Note: the PDK is modified. The flow below ran on IHP SG13G2 with a modified .lib file, in which the cells' delays, pin capacitances and power were randomly rescaled. The results are therefore not those of the original IHP SG13G2. The other PDK files (.lef, .gds, wire RC) are unchanged.

File: config.mk
export PLATFORM = ihp-sg13g2
export DESIGN_NAME = sfp_sum_exchange
export DESIGN_NICKNAME = d
export VERILOG_FILES = /design/src/rtl/sfp_pkg.sv /design/src/rtl/sfp_prio_enc.sv /design/src/rtl/sfp_sum_exchange.sv
export SDC_FILE = /design/constraint.sdc
export NUM_CORES = 1
export LEC_CHECK = 0
export ABC_AREA = 1
export BUFFER_PORTS_ARGS = -buffer_cell sg13g2_buf_2
export CORE_ASPECT_RATIO = 0.9
export CORE_MARGIN = 20
export CORE_UTILIZATION = 50
export CTS_CLUSTER_SIZE = 5
export DETAILED_ROUTE_END_ITERATION = 7
export GPL_ROUTABILITY_DRIVEN = 0
export LIB_FILES = /design/modified/sg13g2_stdcell_typ_1p20V_25C.lib
export MAX_ROUTING_LAYER = Metal4
export PLACE_DENSITY = 0.78
export SLEW_MARGIN = 20
export SYNTH_ARGS = -nofsm -noshare
export SYNTH_HDL_FRONTEND = slang
export SYNTH_SLANG_ARGS = --single-unit
File: constraint.sdc
create_clock -name clk -period 2.1 [get_ports clk]
set_input_delay 0.21 -clock clk [delete_from_list [all_inputs] [get_ports clk]]
set_output_delay 0.21 -clock clk [all_outputs]
set_load 0.05 [all_outputs]
File: src/rtl/sfp_pkg.sv
// Shared types and sizing helpers for the multi-core SFP sum exchange.
package sfp_pkg;

  typedef enum logic [1:0] {
    IDLE,
    COLLECT,
    DONE
  } state_e;

  localparam int N_CORE_DEFAULT = 4;
  localparam int BW_SUM_DEFAULT = 24;

  // Enough headroom that n sums of bw bits never wrap.
  function automatic int acc_width(input int bw, input int n);
    return bw + $clog2(n);
  endfunction

endpackage

File: src/rtl/sfp_prio_enc.sv
// Lowest-set-bit one-hot priority encoder.
module sfp_prio_enc #(
  parameter int N = 4
) (
  input  logic [N-1:0] req_i,
  output logic [N-1:0] gnt_o,
  output logic         found_o
);

  always_comb begin
    gnt_o   = '0;
    found_o = 1'b0;
    for (int i = 0; i < N; i++) begin
      if (req_i[i] && !found_o) begin
        gnt_o[i] = 1'b1;
        found_o  = 1'b1;
      end
    end
  end

endmodule

File: src/rtl/sfp_sum_exchange.sv
// Collects per-core SFP partial sums, saturates the total and
// broadcasts it back until every participating core acknowledges.
module sfp_sum_exchange
  import sfp_pkg::*;
#(
  parameter int n_core = N_CORE_DEFAULT,
  parameter int bw_sum = BW_SUM_DEFAULT,
  parameter int bw_acc = acc_width(bw_sum, n_core)
) (
  input  logic                     clk,
  input  logic                     reset,
  input  logic [n_core-1:0]        mask,
  input  logic [n_core*bw_sum-1:0] sum_in,
  input  logic [n_core-1:0]        sum_valid,
  output logic [n_core-1:0]        sum_ack,
  output logic [bw_sum-1:0]        sum_out,
  output logic                     sum_out_valid,
  input  logic [n_core-1:0]        out_ack,
  output logic                     busy,
  output logic                     ovf
);

  state_e state_q, state_d;

  logic [bw_acc-1:0] acc_q, acc_d;
  logic [n_core-1:0] cap_q, cap_d;
  logic [n_core-1:0] ackd_q, ackd_d;
  logic [n_core-1:0] mask_q, mask_d;
  logic [bw_sum-1:0] out_q, out_d;
  logic              outv_q, outv_d;
  logic              busy_q, busy_d;
  logic              ovf_q, ovf_d;

  logic [n_core-1:0] req, gnt;
  logic              found;
  logic [bw_sum-1:0] gsum;
  logic              sat;

  // Held in reset, no core may see a grant.
  always_comb begin
    req = '0;
    if (reset) begin
      unique case (state_q)
        IDLE:    req = sum_valid & mask;
        COLLECT: req = sum_valid & mask_q & ~cap_q;
        default: req = '0;
      endcase
    end
  end

  sfp_prio_enc #(
    .N (n_core)
  ) u_enc (
    .req_i   (req),
    .gnt_o   (gnt),
    .found_o (found)
  );

  always_comb begin
    gsum = '0;
    for (int i = 0; i < n_core; i++) begin
      if (gnt[i]) gsum = gsum | sum_in[i*bw_sum +: bw_sum];
    end
  end

  always_comb begin
    state_d = state_q;
    acc_d   = acc_q;
    cap_d   = cap_q;
    ackd_d  = ackd_q;
    mask_d  = mask_q;
    out_d   = out_q;
    ovf_d   = ovf_q;
    sat     = 1'b0;
    unique case (state_q)
      IDLE: begin
        if (found) begin
          mask_d  = mask;
          acc_d   = bw_acc'(gsum);
          cap_d   = gnt;
          ovf_d   = 1'b0;
          state_d = ($countones(mask) == 1) ? DONE : COLLECT;
        end
      end
      COLLECT: begin
        if (found) begin
          acc_d = acc_q + bw_acc'(gsum);
          cap_d = cap_q | gnt;
          if ((cap_q | gnt) == mask_q) state_d = DONE;
        end
      end
      DONE: begin
        ackd_d = ackd_q | (out_ack & mask_q);
        if (ackd_d == mask_q) begin
          ackd_d  = '0;
          state_d = IDLE;
        end
      end
      default: state_d = IDLE;
    endcase
    // The broadcast value is frozen on entry to DONE.
    if (state_q != DONE && state_d == DONE) begin
      sat   = |acc_d[bw_acc-1:bw_sum];
      out_d = sat ? '1 : acc_d[bw_sum-1:0];
      ovf_d = sat;
    end
    busy_d = (state_d != IDLE);
    outv_d = (state_d == DONE);
  end

  always_ff @(posedge clk or negedge reset) begin
    if (!reset) begin
      state_q <= IDLE;
      acc_q   <= '0;
      cap_q   <= '0;
      ackd_q  <= '0;
      mask_q  <= '0;
      out_q   <= '0;
      outv_q  <= 1'b0;
      busy_q  <= 1'b0;
      ovf_q   <= 1'b0;
    end else begin
      state_q <= state_d;
      acc_q   <= acc_d;
      cap_q   <= cap_d;
      ackd_q  <= ackd_d;
      mask_q  <= mask_d;
      out_q   <= out_d;
      outv_q  <= outv_d;
      busy_q  <= busy_d;
      ovf_q   <= ovf_d;
    end
  end

  assign sum_ack       = gnt;
  assign sum_out       = out_q;
  assign sum_out_valid = outv_q;
  assign busy          = busy_q;
  assign ovf           = ovf_q;

endmodule

File: ihp-sg13g2_excerpts/config.mk
# Excerpt of ihp-sg13g2/config.mk
# The design's config.mk overrides what is set with ?=.
export DONT_USE_CELLS += \
sg13g2_lgcp_1 \
sg13g2_sighold \
sg13g2_slgcp_1 \
sg13g2_dfrbp_2
export MIN_ROUTING_LAYER    ?= Metal2
export MAX_ROUTING_LAYER    ?= Metal5
File: ihp-sg13g2_excerpts/tech.lef
# Excerpt of ihp-sg13g2/lef/sg13g2_tech.lef
LAYER Metal2
  TYPE ROUTING ;
  DIRECTION VERTICAL ;
  PITCH 0.48 ;
  WIDTH 0.20 ;
END Metal2
LAYER Metal3
  TYPE ROUTING ;
  DIRECTION HORIZONTAL ;
  PITCH 0.42 ;
  WIDTH 0.20 ;
END Metal3
LAYER Metal4
  TYPE ROUTING ;
  DIRECTION VERTICAL ;
  PITCH 0.48 ;
  WIDTH 0.20 ;
END Metal4
LAYER Metal5
  TYPE ROUTING ;
  DIRECTION HORIZONTAL ;
  PITCH 0.42 ;
  WIDTH 0.20 ;
END Metal5
# Excerpt of ihp-sg13g2/lef/sg13g2_stdcell.lef
SITE CoreSite
  CLASS CORE ;
  SIZE 0.48 BY 3.78 ;
END CoreSite
File: ihp-sg13g2_excerpts/setRC.tcl
# Excerpt of ihp-sg13g2/setRC.tcl
# Resistance in kohm and capacitance in pF, per um of wire. Final timing uses extracted values instead.
set_layer_rc -layer Metal2 -resistance 2.53519E-03 -capacitance 1.69121E-04
set_layer_rc -layer Metal3 -resistance 1.54329E-03 -capacitance 1.82832E-04
set_layer_rc -layer Metal4 -resistance 6.31424E-04 -capacitance 1.66454E-04
set_layer_rc -layer Metal5 -resistance 6.84051E-04 -capacitance 8.57431E-05
set_wire_rc -signal -resistance 2.07259E-03 -capacitance 1.73072E-04
set_wire_rc -clock -resistance 2.48603E-03 -capacitance 1.44812E-04
File: ihp-sg13g2_excerpts/modified/cells.lib
/* modified .lib (not the original values) */
/* An excerpt, not the whole library; the values are the modified ones that the flow read. Cells:
   for some kinds of gate, the type with the most total area after synthesis (run 1). It also covers
   part of the worst setup path after layout (run 1). Some of that path's arcs have their delay
   table, with only the index points near the path's slews and loads. Further tables are examples,
   with their first few index points only. Everything else is left out. */
/* /design/modified/sg13g2_stdcell_typ_1p20V_25C.lib (modified) */
library (sg13g2_stdcell_typ_1p20V_25C) {
  delay_model : table_lookup;
  capacitive_load_unit (1,pf);
  leakage_power_unit : "1pW";
  time_unit : "1ns";
  voltage_unit : "1V";
  nom_voltage : 1.2;
  power_lut_template (POWER_7x7ds1) {
    variable_1 : input_transition_time;
    variable_2 : total_output_net_capacitance;
  }
  lu_table_template (TIMING_DELAY_7x7ds1) {
    variable_1 : input_net_transition;
    variable_2 : total_output_net_capacitance;
  }
  power_lut_template (passive_POWER_7x1ds1) {
    variable_1 : input_transition_time;
  }
  cell (sg13g2_a21oi_2) {
    area : 14.5152;
    pin (Y) {
      direction : "output";
      function : "!((A1*A2)+B1)";
      timing () {
        related_pin : "A1";
        timing_sense : negative_unate;
        timing_type : combinational;
        cell_rise (TIMING_DELAY_7x7ds1) {
          index_1 ("0.0186, 0.0966");
          index_2 ("0.001, 0.0468");
          values ( \
            "0.0384203, 0.160668", \
            "0.0605681, 0.189804" \
          );
        }
      }
    }
    pin (A1) {
      direction : "input";
      capacitance : 0.00563865;
    }
    pin (A2) {
      direction : "input";
      capacitance : 0.00589787;
    }
    pin (B1) {
      direction : "input";
      capacitance : 0.00547091;
    }
  }
  cell (sg13g2_a221oi_1) {
    area : 14.5152;
    cell_leakage_power : 110.499;
    pin (Y) {
      direction : "output";
      function : "!((A1*A2)+(B1*B2)+C1)";
    }
    pin (A1) {
      direction : "input";
      capacitance : 0.00287755;
    }
    pin (A2) {
      direction : "input";
      capacitance : 0.0029124;
    }
    pin (B1) {
      direction : "input";
      capacitance : 0.00283679;
    }
    pin (B2) {
      direction : "input";
      capacitance : 0.00292997;
    }
    pin (C1) {
      direction : "input";
      capacitance : 0.00277022;
    }
  }
  cell (sg13g2_and2_1) {
    area : 9.072;
    cell_leakage_power : 74.3094;
    pin (X) {
      direction : "output";
      function : "(A*B)";
      timing () {
        related_pin : "A";
        timing_sense : positive_unate;
        timing_type : combinational;
        cell_rise (TIMING_DELAY_7x7ds1) {
          index_1 ("0.0186, 0.0966");
          index_2 ("0.001, 0.0234, 0.039");
          values ( \
            "0.0762421, 0.155344, 0.205603", \
            "0.11326, 0.193482, 0.243653" \
          );
        }
      }
    }
    pin (A) {
      direction : "input";
      capacitance : 0.00203405;
    }
    pin (B) {
      direction : "input";
      capacitance : 0.0020289;
    }
  }
  cell (sg13g2_buf_1) {
    area : 7.2576;
    cell_leakage_power : 57.3648;
    pin (X) {
      direction : "output";
      function : "A";
      timing () {
        related_pin : "A";
        timing_sense : positive_unate;
        timing_type : combinational;
        cell_rise (TIMING_DELAY_7x7ds1) {
          index_1 ("0.0186, 0.0966");
          index_2 ("0.001, 0.0234, 0.039");
          values ( \
            "0.054174, 0.125693, 0.173191", \
            "0.090442, 0.162659, 0.210234" \
          );
        }
      }
    }
    pin (A) {
      direction : "input";
      capacitance : 0.00199178;
    }
  }
  cell (sg13g2_dfrbpq_1) {
    area : 48.9888;
    cell_leakage_power : 372.677;
    pin (Q) {
      direction : "output";
      function : "IQ";
    }
    pin (CLK) {
      direction : "input";
      capacitance : 0.00207726;
      internal_power () {
        rise_power (passive_POWER_7x1ds1) {
          index_1 ("0.0186, 0.0966");
          values ( \
            "0.00927931, 0.00895482" \
          );
        }
      }
    }
    pin (D) {
      direction : "input";
      capacitance : 0.00106471;
    }
    pin (RESET_B) {
      direction : "input";
      capacitance : 0.00381499;
    }
    ff (IQ,IQN) {
      clear : "RESET_B'";
      clocked_on : "CLK";
      next_state : "D";
    }
  }
  cell (sg13g2_dfrbpq_2) {
    area : 50.8032;
    pin (Q) {
      direction : "output";
      function : "IQ";
      timing () {
        related_pin : "CLK";
        timing_sense : non_unate;
        timing_type : rising_edge;
        cell_rise (TIMING_DELAY_7x7ds1) {
          index_1 ("0.0186, 0.0966, 0.174");
          index_2 ("0.001, 0.0468, 0.078");
          values ( \
            "0.155755, 0.222498, 0.263008", \
            "0.190676, 0.25741, 0.297889", \
            "0.214565, 0.281284, 0.321725" \
          );
        }
      }
    }
    pin (CLK) {
      direction : "input";
      capacitance : 0.00208429;
    }
    pin (D) {
      direction : "input";
      capacitance : 0.00106746;
    }
    pin (RESET_B) {
      direction : "input";
      capacitance : 0.00384804;
    }
    ff (IQ,IQN) {
      clear : "RESET_B'";
      clocked_on : "CLK";
      next_state : "D";
    }
  }
  cell (sg13g2_inv_1) {
    area : 5.4432;
    cell_leakage_power : 41.5821;
    pin (Y) {
      direction : "output";
      function : "!(A)";
      timing () {
        related_pin : "A";
        timing_sense : negative_unate;
        timing_type : combinational;
        cell_fall (TIMING_DELAY_7x7ds1) {
          index_1 ("0.0186, 0.0966");
          index_2 ("0.001, 0.0234, 0.039");
          values ( \
            "0.013521, 0.0490608, 0.0724934", \
            "0.0269853, 0.080138, 0.105728" \
          );
        }
      }
    }
    pin (A) {
      direction : "input";
      capacitance : 0.00312552;
    }
  }
  cell (sg13g2_mux2_1) {
    area : 18.144;
    cell_leakage_power : 219.242;
    pin (X) {
      direction : "output";
      function : "(!S*A0)+(S*A1)";
      timing () {
        related_pin : "A0";
        timing_sense : positive_unate;
        timing_type : combinational;
        cell_rise (TIMING_DELAY_7x7ds1) {
          index_1 ("0.0186, 0.0966, 0.174");
          index_2 ("0.001, 0.0234, 0.039");
          values ( \
            "0.0878716, 0.166418, 0.21579", \
            "0.127371, 0.206288, 0.255768", \
            "0.154251, 0.234161, 0.283799" \
          );
        }
      }
    }
    pin (A0) {
      direction : "input";
      capacitance : 0.00269713;
    }
    pin (A1) {
      direction : "input";
      capacitance : 0.00279807;
    }
    pin (S) {
      direction : "input";
      capacitance : 0.0048988;
    }
  }
  cell (sg13g2_nand2_1) {
    area : 7.2576;
    cell_leakage_power : 57.6844;
    pin (Y) {
      direction : "output";
      function : "!(A*B)";
      internal_power () {
        related_pin : "B";
        rise_power (POWER_7x7ds1) {
          index_1 ("0.0186, 0.0966");
          index_2 ("0.001, 0.0234, 0.039");
          values ( \
            "0.00186061, 0.00200133, 0.00197779", \
            "0.0017151, 0.00187149, 0.00187645" \
          );
        }
      }
    }
    pin (A) {
      direction : "input";
      capacitance : 0.00219331;
    }
    pin (B) {
      direction : "input";
      capacitance : 0.00226337;
    }
  }
  cell (sg13g2_nand2_2) {
    area : 10.8864;
    pin (Y) {
      direction : "output";
      function : "!(A*B)";
      timing () {
        related_pin : "A";
        timing_sense : negative_unate;
        timing_type : combinational;
        cell_rise (TIMING_DELAY_7x7ds1) {
          index_1 ("0.0186, 0.0966, 0.174");
          index_2 ("0.001, 0.0468");
          values ( \
            "0.0147203, 0.062419", \
            "0.0280598, 0.0931334", \
            "0.0345051, 0.117333" \
          );
        }
      }
    }
    pin (A) {
      direction : "input";
      capacitance : 0.00424963;
    }
    pin (B) {
      direction : "input";
      capacitance : 0.00434198;
    }
  }
  cell (sg13g2_nor2_1) {
    area : 7.2576;
    cell_leakage_power : 42.291;
    pin (Y) {
      direction : "output";
      function : "!(A+B)";
    }
    pin (A) {
      direction : "input";
      capacitance : 0.00240214;
    }
    pin (B) {
      direction : "input";
      capacitance : 0.00230606;
    }
  }
  cell (sg13g2_nor2_2) {
    area : 10.8864;
    pin (Y) {
      direction : "output";
      function : "!(A+B)";
      timing () {
        related_pin : "B";
        timing_sense : negative_unate;
        timing_type : combinational;
        cell_rise (TIMING_DELAY_7x7ds1) {
          index_1 ("0.0186, 0.0966");
          index_2 ("0.001, 0.0234");
          values ( \
            "0.0260912, 0.0834264", \
            "0.0433313, 0.111923" \
          );
        }
      }
    }
    pin (A) {
      direction : "input";
      capacitance : 0.00458462;
    }
    pin (B) {
      direction : "input";
      capacitance : 0.00442741;
    }
  }
  cell (sg13g2_o21ai_1) {
    area : 9.072;
    cell_leakage_power : 74.7176;
    pin (Y) {
      direction : "output";
      function : "!((A1+A2)*B1)";
      timing () {
        related_pin : "A2";
        timing_sense : negative_unate;
        timing_type : combinational;
        cell_rise (TIMING_DELAY_7x7ds1) {
          index_1 ("0.0186, 0.0966");
          index_2 ("0.001, 0.0234");
          values ( \
            "0.0391841, 0.144964", \
            "0.0588913, 0.168835" \
          );
        }
      }
      internal_power () {
        related_pin : "B1";
        rise_power (POWER_7x7ds1) {
          index_1 ("0.0186, 0.0966, 0.174");
          index_2 ("0.001, 0.0234, 0.039");
          values ( \
            "0.00134639, 0.00175468, 0.00174862", \
            "0.00122446, 0.00156704, 0.00159802", \
            "0.00134234, 0.00145203, 0.00156044" \
          );
        }
      }
    }
    pin (A1) {
      direction : "input";
      capacitance : 0.00333783;
    }
    pin (A2) {
      direction : "input";
      capacitance : 0.00330719;
    }
    pin (B1) {
      direction : "input";
      capacitance : 0.00317753;
    }
  }
  cell (sg13g2_or2_1) {
    area : 9.072;
    cell_leakage_power : 51.7028;
    pin (X) {
      direction : "output";
      function : "(A+B)";
      timing () {
        related_pin : "A";
        timing_sense : positive_unate;
        timing_type : combinational;
        cell_rise (TIMING_DELAY_7x7ds1) {
          index_1 ("0.0186, 0.0966");
          index_2 ("0.001, 0.0234");
          values ( \
            "0.0614397, 0.133352", \
            "0.101948, 0.174431" \
          );
        }
      }
    }
    pin (A) {
      direction : "input";
      capacitance : 0.00192563;
    }
    pin (B) {
      direction : "input";
      capacitance : 0.00179175;
    }
  }
  cell (sg13g2_xnor2_1) {
    area : 14.5152;
    cell_leakage_power : 138.285;
    pin (Y) {
      direction : "output";
      function : "!(A^B)";
      timing () {
        related_pin : "A";
        timing_sense : non_unate;
        timing_type : combinational;
        cell_rise (TIMING_DELAY_7x7ds1) {
          index_1 ("0.0186, 0.0966");
          index_2 ("0.001, 0.0234, 0.039");
          values ( \
            "0.042429, 0.145404, 0.215551", \
            "0.0639115, 0.170495, 0.240926" \
          );
        }
      }
    }
    pin (A) {
      direction : "input";
      capacitance : 0.00427256;
    }
    pin (B) {
      direction : "input";
      capacitance : 0.00386712;
    }
  }
}
The following results are with the modified .lib, not the original.
The excerpt's cells in the synthesized netlist (run 1):

Cells by type
* dfrbpq_1: number 66, area 3233.3 um2
* nand2_1: number 197, area 1429.7 um2
* o21ai_1: number 87, area 789.3 um2
* inv_1: number 108, area 587.9 um2
* nand2_2: number 42, area 457.2 um2
* a221oi_1: number 19, area 275.8 um2
* nor2_1: number 36, area 261.3 um2
* buf_1: number 22, area 159.7 um2
* xnor2_1: number 4, area 58.1 um2
* nor2_2: number 4, area 43.5 um2
* mux2_1: number 1, area 18.1 um2
* and2_1: number 1, area 9.1 um2
* or2_1: number 1, area 9.1 um2
* types not in the excerpt (16): number 194, area 1986.8 um2
* total: number 782, area 9318.8 um2

Slew, load and delay along the final worst setup path (run 1):

Loads are pin plus wire capacitance. Wire resistance can move a delay away from a plain table lookup.

* kind: register to register
* clock arrival at the launching flip-flop: 0.2973 ns

Arcs
* dfrbpq_2: timing arc CLK -> Q, edge in and out rise -> rise, input wire delay 0.0000 ns, input slew 0.0286 ns, load capacitance 0.0237 pF, cell delay 0.1932 ns
* inv_1: timing arc A -> Y, edge in and out rise -> fall, input wire delay 0.0001 ns, input slew 0.0556 ns, load capacitance 0.0066 pF, cell delay 0.0308 ns
* nor2_2: timing arc B -> Y, edge in and out fall -> rise, input wire delay 0.0001 ns, input slew 0.0220 ns, load capacitance 0.0231 pF, cell delay 0.0836 ns
* nand2_1: timing arc A -> Y, edge in and out rise -> fall, input wire delay 0.0002 ns, input slew 0.0924 ns, load capacitance 0.0057 pF, cell delay 0.0541 ns
* nand2_1: timing arc A -> Y, edge in and out fall -> rise, input wire delay 0.0001 ns, input slew 0.0397 ns, load capacitance 0.0092 pF, cell delay 0.0388 ns
* nand2_2: timing arc A -> Y, edge in and out rise -> fall, input wire delay 0.0001 ns, input slew 0.0368 ns, load capacitance 0.0244 pF, cell delay 0.0621 ns
* nand3_1: timing arc C -> Y, edge in and out fall -> rise, input wire delay 0.0003 ns, input slew 0.0604 ns, load capacitance 0.0166 pF, cell delay 0.0700 ns
* buf_8: timing arc A -> X, edge in and out rise -> rise, input wire delay 0.0001 ns, input slew 0.0642 ns, load capacitance 0.0241 pF, cell delay 0.0949 ns
* inv_4: timing arc A -> Y, edge in and out rise -> fall, input wire delay 0.0001 ns, input slew 0.0294 ns, load capacitance 0.0152 pF, cell delay 0.0187 ns
* a21oi_2: timing arc A1 -> Y, edge in and out fall -> rise, input wire delay 0.0001 ns, input slew 0.0129 ns, load capacitance 0.0106 pF, cell delay 0.0623 ns
* nand2_2: timing arc A -> Y, edge in and out rise -> fall, input wire delay 0.0001 ns, input slew 0.0627 ns, load capacitance 0.0085 pF, cell delay 0.0417 ns
* nand2_2: timing arc A -> Y, edge in and out fall -> rise, input wire delay 0.0001 ns, input slew 0.0314 ns, load capacitance 0.0116 pF, cell delay 0.0285 ns
* [... 8 more ...]
* buf_1: timing arc A -> X, edge in and out rise -> rise, input wire delay 0.0002 ns, input slew 0.0453 ns, load capacitance 0.0044 pF, cell delay 0.0774 ns
* buf_1: timing arc A -> X, edge in and out rise -> rise, input wire delay 0.0001 ns, input slew 0.0309 ns, load capacitance 0.0047 pF, cell delay 0.0717 ns
* buf_1: timing arc A -> X, edge in and out rise -> rise, input wire delay 0.0001 ns, input slew 0.0316 ns, load capacitance 0.0049 pF, cell delay 0.0728 ns
* buf_1: timing arc A -> X, edge in and out rise -> rise, input wire delay 0.0000 ns, input slew 0.0325 ns, load capacitance 0.0066 pF, cell delay 0.0786 ns
* buf_1: timing arc A -> X, edge in and out rise -> rise, input wire delay 0.0001 ns, input slew 0.0396 ns, load capacitance 0.0040 pF, cell delay 0.0734 ns
* buf_1: timing arc A -> X, edge in and out rise -> rise, input wire delay 0.0000 ns, input slew 0.0289 ns, load capacitance 0.0034 pF, cell delay 0.0667 ns
* nand2_1: timing arc A -> Y, edge in and out rise -> fall, input wire delay 0.0000 ns, input slew 0.0263 ns, load capacitance 0.0064 pF, cell delay 0.0399 ns
* nand2b_1: timing arc A_N -> Y, edge in and out fall -> fall, input wire delay 0.0000 ns, input slew 0.0355 ns, load capacitance 0.0026 pF, cell delay 0.0552 ns
* nand3_1: timing arc C -> Y, edge in and out fall -> rise, input wire delay 0.0000 ns, input slew 0.0251 ns, load capacitance 0.0045 pF, cell delay 0.0317 ns
* nand3_1: timing arc A -> Y, edge in and out rise -> fall, input wire delay 0.0000 ns, input slew 0.0428 ns, load capacitance 0.0056 pF, cell delay 0.0581 ns
* o21ai_1: timing arc A2 -> Y, edge in and out fall -> rise, input wire delay 0.0000 ns, input slew 0.0516 ns, load capacitance 0.0074 pF, cell delay 0.0782 ns
* nand2_1: timing arc B -> Y, edge in and out rise -> fall, input wire delay 0.0001 ns, input slew 0.0733 ns, load capacitance 0.0027 pF, cell delay 0.0434 ns

* data arrival time: 2.4456 ns
* data required time: 2.2914 ns
* path slack: -0.1541 ns

The following results are with the modified .lib, not the original.
==> impl_metrics.csv, run 1 <==
group,metric,value,unit
detailed_routing,drtIter0Drc,320,
timing,fmax,444,MHz
setup_path,cpPeakStageDelay,190,ps
finish,fillCellCount,907,
pwr,p_sw_frac,0.382,
cts,numCtsBuffers,17,
cts,cts_hold_buf,0,
run_status,violations,"fanout limit, setup timing",
floorplanning,nWellTaps,0,
setup_path,end_kind,"flip-flop",
finish,nets,1211,
logic_synthesis,yosys_warnings,1,
pwr,power.leakage,0.236,uW
detailed_routing,metal3RoutedLength,11200,microns
cts,cts_buffer_depth,2,
finish,utilization,0.709,
global_routing,track_usage,0.152,
placed_design,io_buffers,140,
detailed_routing,metal2Wirelength,12700,microns
pwr,p_switching,2750,uW
detailed_routing,routed_wirelength,25300,microns
cts,clkSinkCount,66,
logic_synthesis,synth.most_common_cell,"nand2_1",
timing,period_share,1.07,
logic_synthesis,syn_area_per_cell,11.9,sq um
min_path,hp-class,"in2reg",
global_routing,overflow,0,
finish,synthToLayoutAreaGrowth,36.2,%
setup_path,required,2290,ps
detailed_routing,antenna_left,0,
pwr,irDropWorstVdd,14.9,mV
cts,cts.htree.levels,4,
logic_synthesis,synth-seq-cells,66,
timing,holdWs,99.1,ps
logic_synthesis,syn_nets,892,
setup_path,critPathBufInv,17,
detailed_routing,drc,0,
global_routing,antenna_found_initial,0,
global_routing,grt_pass1_vias,6115,
timing,period_minus_slack,2250,ps
floorplanning,rows,33,
timing,grt_setup_unrepaired,"true",
cts,clk_latency,300,ps
global_routing,grt_max_degree,17,
setup_path,crit_top_cell,"buf_1",
detailed_routing,viasPerCell,5.54,
logic_synthesis,yosys-top-cells-area,"dfrbpq_1 (35%), nand2_1 (15%), nand3_1 (8.7%)",
floorplanning,fp.dieH,170,microns
pwr,pwr-share-comb,0.468,
floorplanning,ios,141,
floorplanning,initial_utilization,0.521,
timing,tns,-2750,ps
timing,fanout_violations,1,
floorplanning,core,17900,sq um
timing,finalMaxSlewViolations,0,
timing,setup_ws,-154,ps
setup_path,crit_path_start_kind,"flip-flop",
logic_synthesis,yosysSeqAreaShare,0.347,
cts,clk_pin_slew,30,ps
timing,relSlewSlack,0.904,
floorplanning,fp.dieW,184,microns
finish,antenna_cells,0,
pwr,clockPowerShare,0.205,
cts,clock-root-buffer,"buf_8",
placed_design,dpl.hpwl,19400,microns
finish,drive_above_1_share,0.235,
logic_synthesis,syn_inst,782,
detailed_routing,dr.pass1.iters,5,
finish,stdcell_count,1114,
floorplanning,die-area,31200,sq um
timing,skew,9.61,ps
setup_path,path_class,"reg2reg",
setup_path,path_delay_family,"buffers and inverters",
pwr,p_int,4450,uW
setup_path,cp_slowest_cell,"dfrbpq_2",
logic_synthesis,yosysTopAreaCell,"dfrbpq_1",
setup_path,critPathMaxFanout,5,
timing,report.final.setup_viol,28,
detailed_routing,wl_per_cell,22.7,microns
detailed_routing,num_vias,6168,
logic_synthesis,synth_common_cells,"nand2_1 (197), inv_1 (108), nand3_1 (89), o21ai_1 (87), dfrbpq_1 (66)",
pwr,power_frac_seq,0.327,
timing,tightest_slew,242,ps
logic_synthesis,synthFlopType,"dfrbpq_1",
logic_synthesis,yosys.cell_types.count,29,
logic_synthesis,synth.cell_area,9320,sq um
cts,cts_tree,"built",
run_status,outcome,"finished, violations left",
detailed_routing,route.metal4.wl,1400,microns
setup_path,arrival,2450,ps
timing,hold_viol_final,0,
global_routing,grt_pass1_wl,39000,microns
pwr,powerDensity,567,nW/um^2
placed_design,place_inst,1022,
logic_synthesis,synth_top_area_frac,0.347,
job,cap_violations,0,
-- worst register-to-register path: cells and delay by family (launching register included) --
kind / cells / stage delay [ps]
DFF: 1 / 190
and+or+nand+nor: 12 / 600
buffers and inverters: 17 / 1200
AOI/OAI and AO/OA: 2 / 140
-- logic make-up (layout without fill, tap and decap cells) --
family | Yosys count | count (layout) | share of synthesized area
AOI/OAI and AO/OA | 127 | 127 | 0.140
and+or+nand+nor | 438 | 438 | 0.391
xor gates and xnor gates | 6 | 6 | 0.00935
buffers and inverters | 144 | 476 | 0.111
muxes | 1 | 1 | 0.00195
DFF | 66 | 66 | 0.347
-- through the flow --
step / worst slack, ps / cell area (sq um) / total power, uW
2_1_floorplan: -45.0 / 9330 / 4520
3_3_place_gp: -14.0 / 11200 / 5420
3_5_place_dp: -106 / 11200 / 5490
4_1_cts: -10.1 / 12600 / 7100
5_1_grt: -372 / 12700 / 7690
6_report: -154 / 12700 / 7190
-- power by group through the flow --
stage          clock [uW]  sequential, uW  combinational (uW)
6_report             1470            2350                3370
5_1_grt              1540            2400                3760
4_1_cts              1480            2350                3270
3_5_place_dp            0            2350                3150
3_3_place_gp            0            2350                3070
2_1_floorplan           0            2670                1850
-- cell type report --
type	instances	area, sq um	area share
clock buffer	32	884	0.0696
multi-input combinational	572	5140	0.405
timing repair buffer	332	2790	0.220
inverter	112	639	0.0503
sequential	66	3240	0.255
-- cell usage in the layout (no fill, tap or decap), types with 3 or more instances in the layout --
master    count
nand2_1     182
buf_1       177
buf_2       162
inv_1       106
nand3_1      89
o21ai_1      87
dfrbpq_1     64
nand2_2      57
nand2b_1     41
nor2_1       34
nor2b_1      20
a221oi_1     19
buf_16       16
a21o_1       13
buf_8         7
nor2_2        6
a21oi_1       6
xnor2_1       4
nand4_1       4
inv_2         3
-- final timing paths --
path / start / to / slack [ps] / cells after the start
worst max-delay path: state_q[0] / sum_out[3] / -150 / 31
worst min register to register: cap_q[0] / cap_q[0] / 260 / 2
worst max register to register: state_q[0] / sum_out[3] / -150 / 31
max in group asynchronous: reset / sum_out[7] / 950 / 5
min in group asynchronous: reset / cap_q[3] / 300 / 2
worst min-delay path: mask[3] / mask_q[3] / 100 / 3
-- routing by layer --
| metal | share of wire | GRT usage | vias up |
|---|---|---|---|
| Metal5 | 0 | - | - |
| Metal4 | 0.055 | 0.00467 | 0 |
| Metal3 | 0.44 | 0.177 | 244 |
| Metal2 | 0.50 | 0.267 | 2717 |
| Metal1 | - | - | 3207 |
-- sequential cells by signal (all words and copies together) (netlist names) --
name / count
sum_out_valid: 1
busy: 1
mask_q: 4
acc_q: 26
cap_q: 4
ackd_q: 4
sum_out: 24
ovf: 1
state_q: 1
-- timing repair --
action / 4_1_cts / 5_1_grt
setup buffers: 57 / 11
setup endpoints to repair: 22 / 39
gates cloned: 0 / 0
gates resized for setup: 8 / 23
pin swaps: 4 / 10
Power figures use the tool's default switching activity.
==> run 2: changes to the inputs <==
--- a/config.mk
+++ b/config.mk
@@ -9,13 +9,13 @@
 export BUFFER_PORTS_ARGS = -buffer_cell sg13g2_buf_2
 export CORE_ASPECT_RATIO = 0.9
 export CORE_MARGIN = 20
-export CORE_UTILIZATION = 50
+export CORE_UTILIZATION = 51
 export CTS_CLUSTER_SIZE = 5
 export DETAILED_ROUTE_END_ITERATION = 7
 export GPL_ROUTABILITY_DRIVEN = 0
 export LIB_FILES = /design/modified/sg13g2_stdcell_typ_1p20V_25C.lib
 export MAX_ROUTING_LAYER = Metal4
-export PLACE_DENSITY = 0.78
+export PLACE_DENSITY = 0.77
 export SLEW_MARGIN = 20
 export SYNTH_ARGS = -nofsm -noshare
 export SYNTH_HDL_FRONTEND = slang
==> constraint.sdc (replaced) <==
create_clock -name clk -period 2.7 [get_ports clk]
set_input_delay 0.27 -clock clk [delete_from_list [all_inputs] [get_ports clk]]
set_output_delay 0.27 -clock clk [all_outputs]
set_load 0.05 [all_outputs]
The following results are with the modified .lib, not the original.
==> run 2 against run 1 <==
Compared with the run above: largest cell class unchanged; register-to-register slack better by 430 ps; count of clock-buffer cells in the layout down 1; die area down 1.5%; core utilization down 6.3 points; the flow finishes with violations (fanout limit).
==> impl_metrics.csv, run 2 (same netlist as run 1, synthesis figures left out) <==
group,metric,value,unit
run_status,outcome,"finished, violations left",
run_status,violations,"fanout limit",
cts,cts_setup_buffers,0,
floorplanning,fp.dieW,182,microns
min_path,worstHoldEndpoint,"mask_q[0]",
cts,cts.htree.levels,4,
finish,final_cell_mix,"nand2_1 (197), buf_2 (155), inv_1 (108)",
timing,finalMaxSlewViolations,0,
placed_design,io_buffers,140,
pwr,power.leakage,0.260,uW
pwr,powerDensity,463,nW/um^2
min_path,hp-start,"mask[0]",
global_routing,grt_pass1_vias,5606,
setup_path,crit_path_start_kind,"flip-flop",
cts,clock-root-buffer,"buf_8",
timing,fanout_violations,1,
placed_design,post-place-ws,222,ps
finish,nets,1071,
job,cap_violations,0,
detailed_routing,wl_per_cell,23.4,microns
timing,report.final.setup_viol,0,
setup_path,rr_worst_depth,33,
finish,largest_reg_flops,26,
setup_path,end_kind,"flip-flop",
cts,ctsResizeCount,0,
setup_path,critPathMaxFanout,8,
timing,period_minus_slack,2420,ps
floorplanning,core,17700,sq um
finish,final_common_cell,"nand2_1",
cts,clkSinkCount,66,
global_routing,antenna_found_initial,0,
min_path,hp-class,"in2reg",
finish,regMostFlops,"acc_q",
cts,numCtsBuffers,17,
detailed_routing,dr.pass1.iters,4,
pwr,irDropWorstVdd,34.4,mV
setup_path,timing.rr.start,"sum_out_valid",
placed_design,dpl.hpwl,18600,microns
floorplanning,ios,141,
timing,fmax,413,MHz
detailed_routing,viasPerCell,5.71,
floorplanning,rows,33,
global_routing,grt_pass1_wl,35100,microns
setup_path,cp_slowest_cell,"buf_1",
setup_path,required,2890,ps
setup_path,rrSetupSlack,280,ps
timing,tightest_slew,275,ps
detailed_routing,antenna_left,0,
cts,cts_buffer_depth,2,
detailed_routing,route.metal4.wl,740,microns
finish,drive_above_1_share,0.228,
floorplanning,initial_utilization,0.526,
finish,synthToLayoutAreaGrowth,22.8,%
timing,tns,0,ps
cts,cts_hold_buf,0,
detailed_routing,routed_wirelength,22700,microns
detailed_routing,drtIter0Drc,298,
timing,period_share,0.897,
setup_path,cpPeakStageDelay,220,ps
floorplanning,fp.dieH,168,microns
detailed_routing,metal3RoutedLength,10800,microns
setup_path,rr_endpoint,"sum_out[18]",
finish,fillCellCount,978,
setup_path,path_class,"reg2reg",
cts,clk_pin_slew,30,ps
detailed_routing,metal2Wirelength,11200,microns
cts,cts_tree,"built",
setup_path,arrival,2610,ps
setup_path,crit_top_cell,"nand2_2",
floorplanning,die-area,30700,sq um
global_routing,grt_max_degree,17,
global_routing,overflow,0,
timing,setup_ws,279,ps
floorplanning,nWellTaps,0,
cts,clk_latency,300,ps
global_routing,track_usage,0.137,
detailed_routing,num_vias,5551,
detailed_routing,drc,0,
timing,grt_setup_unrepaired,"false",
min_path,hold_depth,3,
finish,antenna_cells,0,
timing,relSlewSlack,0.890,
timing,skew,4.58,ps
timing,hold_viol_final,0,
[run 2: cell types whose count changed in the layout (fill, tap and decap cells not counted), sizes merged]
cell | previous run | this run
buf | 364 | 223
[run 2: report_power, final]
part | switching [uW] | internal, uW | total [uW]
registers | 164 | 1650 | 1820
clock network | 327 | 815 | 1140
logic | 1500 | 831 | 2340
total | 1990 | 3300 | 5300
[run 2: area by class of cell]
class	count	area [sq um]	area share
sequential	66	3230	0.283
clock buffer	31	876	0.0766
multi-input combinational	572	5050	0.442
inverter	112	631	0.0552
timing repair buffer	192	1650	0.144
[run 2: worst max-delay path: cells and delay by family, from the launching register on]
family	cells	cell delay [ps]
simple gates	24	1230
flops	1	190
buf+inv	6	690
compound gates	3	180
[run 2: how the worst max path moves through the flow]
stage	startpoint	to	slack (ps)	cells past startpoint
after floorplan	sum_out_valid	ovf	460	45
after global placement	reset	sum_out[4]	310	40
after detailed placement	reset	sum_out[3]	220	40
after CTS	sum_out_valid	sum_out[3]	260	33
after global routing	sum_out_valid	sum_out[15]	5	37
final	sum_out_valid	sum_out[18]	280	33
[run 2: per-stage QoR]
step	utilization	hold slack (ps)	power [uW]	cells	cell area, sq um
CTS	0.646	128	5290	973	11400
global placement	0.596	246	4080	942	10600
global route	0.646	138	5660	973	11400
floorplan	-	232	3510	782	9320
detailed placement	0.596	251	4120	942	10600
finish	0.646	147	5300	973	11400
[run 2: layer usage]
layer / share of wire / track usage
Metal5: 0 / -
Metal3: 0.47 / 0.169
Metal4: 0.033 / 0
Metal2: 0.49 / 0.232
==> run 3: changes to the inputs <==
--- a/config.mk
+++ b/config.mk
@@ -5,7 +5,6 @@
 export SDC_FILE = /design/constraint.sdc
 export NUM_CORES = 1
 export LEC_CHECK = 0
-export ABC_AREA = 1
 export BUFFER_PORTS_ARGS = -buffer_cell sg13g2_buf_2
 export CORE_ASPECT_RATIO = 0.9
 export CORE_MARGIN = 20
@@ -15,7 +14,7 @@
 export GPL_ROUTABILITY_DRIVEN = 0
 export LIB_FILES = /design/modified/sg13g2_stdcell_typ_1p20V_25C.lib
 export MAX_ROUTING_LAYER = Metal4
-export PLACE_DENSITY = 0.77
+export PLACE_DENSITY = 0.75
 export SLEW_MARGIN = 20
 export SYNTH_ARGS = -nofsm -noshare
 export SYNTH_HDL_FRONTEND = slang
The following results are with the modified .lib, not the original.
==> run 3 against run 2 <==
Compared with the run above: cell area rose by 20%; combinational power grew 52%; synthesized area is 13% higher; the flow finishes with violations (fanout limit, setup timing); clock skew about the same; sequential share of layout area shrank 4.7 points; critical endpoint unchanged; sequential cell count stayed put; cell count increased by 14%; largest cell class unchanged; hold slack better by 12 ps; synthesized cell count up 3.8%; clock power barely moved; register-to-register slack worse by 460 ps.
==> impl_metrics.csv, run 3 <==
group,metric,value,unit
cts,clk_latency,300,ps
timing,period_minus_slack,2880,ps
timing,tightest_slew,305,ps
logic_synthesis,synth.most_common_cell,"o21ai_1",
detailed_routing,drtIter0Drc,441,
logic_synthesis,yosys.area_share.simple,0.281,
finish,utilization,0.687,
floorplanning,initial_utilization,0.527,
cts,numCtsBuffers,17,
logic_synthesis,yosys.cell_types.count,36,
logic_synthesis,synth-seq-cells,66,
detailed_routing,wl_per_cell,25.8,microns
cts,clk_pin_slew,30,ps
finish,final_cell_mix,"buf_1 (189), buf_2 (169), o21ai_1 (90)",
logic_synthesis,synth.mux.area_fraction,0.0399,
cts,cts_buffer_depth,2,
run_status,outcome,"finished, violations left",
logic_synthesis,syn_area_per_cell,13.0,sq um
logic_synthesis,synth_top_area_frac,0.307,
floorplanning,fp.dieH,176,microns
timing,fanout_violations,1,
finish,drive_above_1_share,0.205,
detailed_routing,viasPerCell,6.13,
logic_synthesis,synth.cell_area,10500,sq um
logic_synthesis,synth_comb_area_leader,"simple AND/OR/NAND/NOR gates",
finish,nets,1208,
pwr,irDropWorstVdd,16.5,mV
floorplanning,nWellTaps,0,
setup_path,rr_worst_depth,27,
detailed_routing,num_vias,6801,
floorplanning,rows,35,
detailed_routing,antenna_left,0,
setup_path,path_class,"reg2reg",
logic_synthesis,synth_xor_area_frac,0.0138,
setup_path,critPathMaxFanout,8,
timing,skew,4.39,ps
cts,clock-root-buffer,"buf_8",
global_routing,grt_max_degree,17,
logic_synthesis,yosysSeqAreaShare,0.307,
setup_path,required,2890,ps
logic_synthesis,yosysTopAreaCell,"dfrbpq_1",
timing,relSlewSlack,0.879,
timing,finalMaxSlewViolations,0,
setup_path,rr_endpoint,"sum_out[18]",
timing,grt_setup_unrepaired,"true",
detailed_routing,dr.pass1.iters,5,
setup_path,arrival,3070,ps
floorplanning,fp.dieW,192,microns
timing,report.final.setup_viol,31,
logic_synthesis,synth_compound_area_frac,0.252,
global_routing,antenna_found_initial,0,
setup_path,crit_path_start_kind,"flip-flop",
setup_path,startpoint,"state_q[0]",
setup_path,crit_path_end,"sum_out[18]",
placed_design,placed_area,12500,sq um
min_path,hp-class,"in2reg",
finish,fillCellCount,1044,
global_routing,track_usage,0.158,
pwr,power.leakage,0.269,uW
finish,antenna_cells,0,
logic_synthesis,yosys-top-cells-area,"dfrbpq_1 (31%), o21ai_1 (7.7%), nand2_1 (5.2%)",
floorplanning,die-area,33800,sq um
placed_design,io_buffers,140,
pwr,powerDensity,481,nW/um^2
detailed_routing,routed_wirelength,28600,microns
logic_synthesis,syn_inst,812,
setup_path,timing.rr.start,"state_q[0]",
logic_synthesis,yosys_warnings,1,
cts,clkSinkCount,66,
global_routing,overflow,0,
job,cap_violations,0,
finish,design_area,13700,sq um
timing,fmax,347,MHz
global_routing,grt_pass1_vias,6871,
detailed_routing,drc,0,
timing,hold_viol_final,0,
placed_design,dpl.hpwl,22800,microns
finish,largest_reg_flops,26,
logic_synthesis,synthFlopType,"dfrbpq_1",
finish,final_common_cell,"buf_1",
setup_path,end_kind,"flip-flop",
logic_synthesis,synth_common_cells,"o21ai_1 (90), nand2_1 (75), nor2_1 (71), dfrbpq_1 (66), buf_1 (61)",
finish,regMostFlops,"acc_q",
floorplanning,ios,141,
finish,synthToLayoutAreaGrowth,30.4,%
cts,cts_tree,"built",
setup_path,rrSetupSlack,-180,ps
cts,cts.htree.levels,4,
global_routing,grt_pass1_wl,44500,microns
floorplanning,core,20000,sq um
timing,setup_ws,-181,ps
timing,period_share,1.07,
run_status,violations,"fanout limit, setup timing",
logic_synthesis,syn_nets,922,
run 3: changes by cell type after synthesis, moves of 35 or more:
cell,delta
buf_1,+39
nand3_1,-60
nand2_1,-122
inv_1,-65
nand2_2,-40
nor2_1,+35
a22oi_1,+45
run 3: layer usage:
layer   vias to the layer above  track usage  wire length (microns)
Metal3                      230        0.180                  12800
Metal5                        -            -                      0
Metal2                     3087        0.284                  14400
Metal1                     3484            -                      -
Metal4                        0      0.00413                   1450
run 3: per-stage QoR:
step	instances	hold WS (ps)	setup slack (ps)	total power, uW	setup TNS, ps
6_report	1110	159	-181	6610	-4570
2_1_floorplan	812	232	7.60	4340	0
4_1_cts	1105	141	-77.0	6510	-1410
3_5_place_dp	1049	251	-304	5250	-8020
5_1_grt	1110	141	-382	7070	-10880
3_3_place_gp	1049	235	-193	5170	-4480
run 3: area by class of cell:
class,instances,area [sq um],share of cell area
Clock buffer,31,876,0.0638
Multi-Input combinational cell,609,6250,0.455
Sequential cell,66,3240,0.236
Inverter,44,252,0.0183
Timing Repair Buffer,360,3130,0.228
run 3: kinds of logic after synthesis:
| family | Yosys count |
|---|---|
| mux | 21 |
| buf+inv | 137 |
| flops | 66 |
| xor+xnor | 10 |
| compound gates | 248 |
| simple gates | 330 |
run 3: worst min path at each step:
stage / startpoint / endpoint / slack (ps) / depth (start not counted)
final: out_ack[2] / ackd_q[2] / 160 / 3
after global routing: out_ack[2] / ackd_q[2] / 140 / 3
after CTS: out_ack[0] / ackd_q[0] / 140 / 3
after detailed placement: ovf / ovf / 250 / 2
after global placement: ovf / ovf / 240 / 2
after floorplan: cap_q[3] / cap_q[3] / 230 / 2
run 3: worst max-delay path, stage by stage (launching register included):
cell	delay, ps
dfrbpq_2	190
buf_8	90
nand3b_1	70
a21o_1	130
buf_8	100
inv_8	20
buf_16	70
nand2b_1	50
a221oi_1	170
buf_2	140
buf_1	80
a22oi_1	40
and4_1	130
a221oi_1	110
buf_2	130
buf_1	80
o21ai_1	40
o21ai_1	70
a221oi_1	60
buf_8	120
o21ai_1	60
nand3_1	120
a221oi_1	160
buf_2	140
o21ai_1	70
a21o_2	180
buf_8	110
o21ai_1	30
run 3: what timing repair did:
| action | 4_1_cts | 5_1_grt |
|---|---|---|
| hold buffers | 0 | 0 |
| setup endpoints to repair | 31 | 36 |
| resized for setup | 17 | 16 |
| setup buffers | 26 | 10 |
| pin swaps | 15 | 18 |
run 3: report_power, final:
part	switching [uW]	internal (uW)
logic	2070	1480
registers	233	1680
clock network	330	816
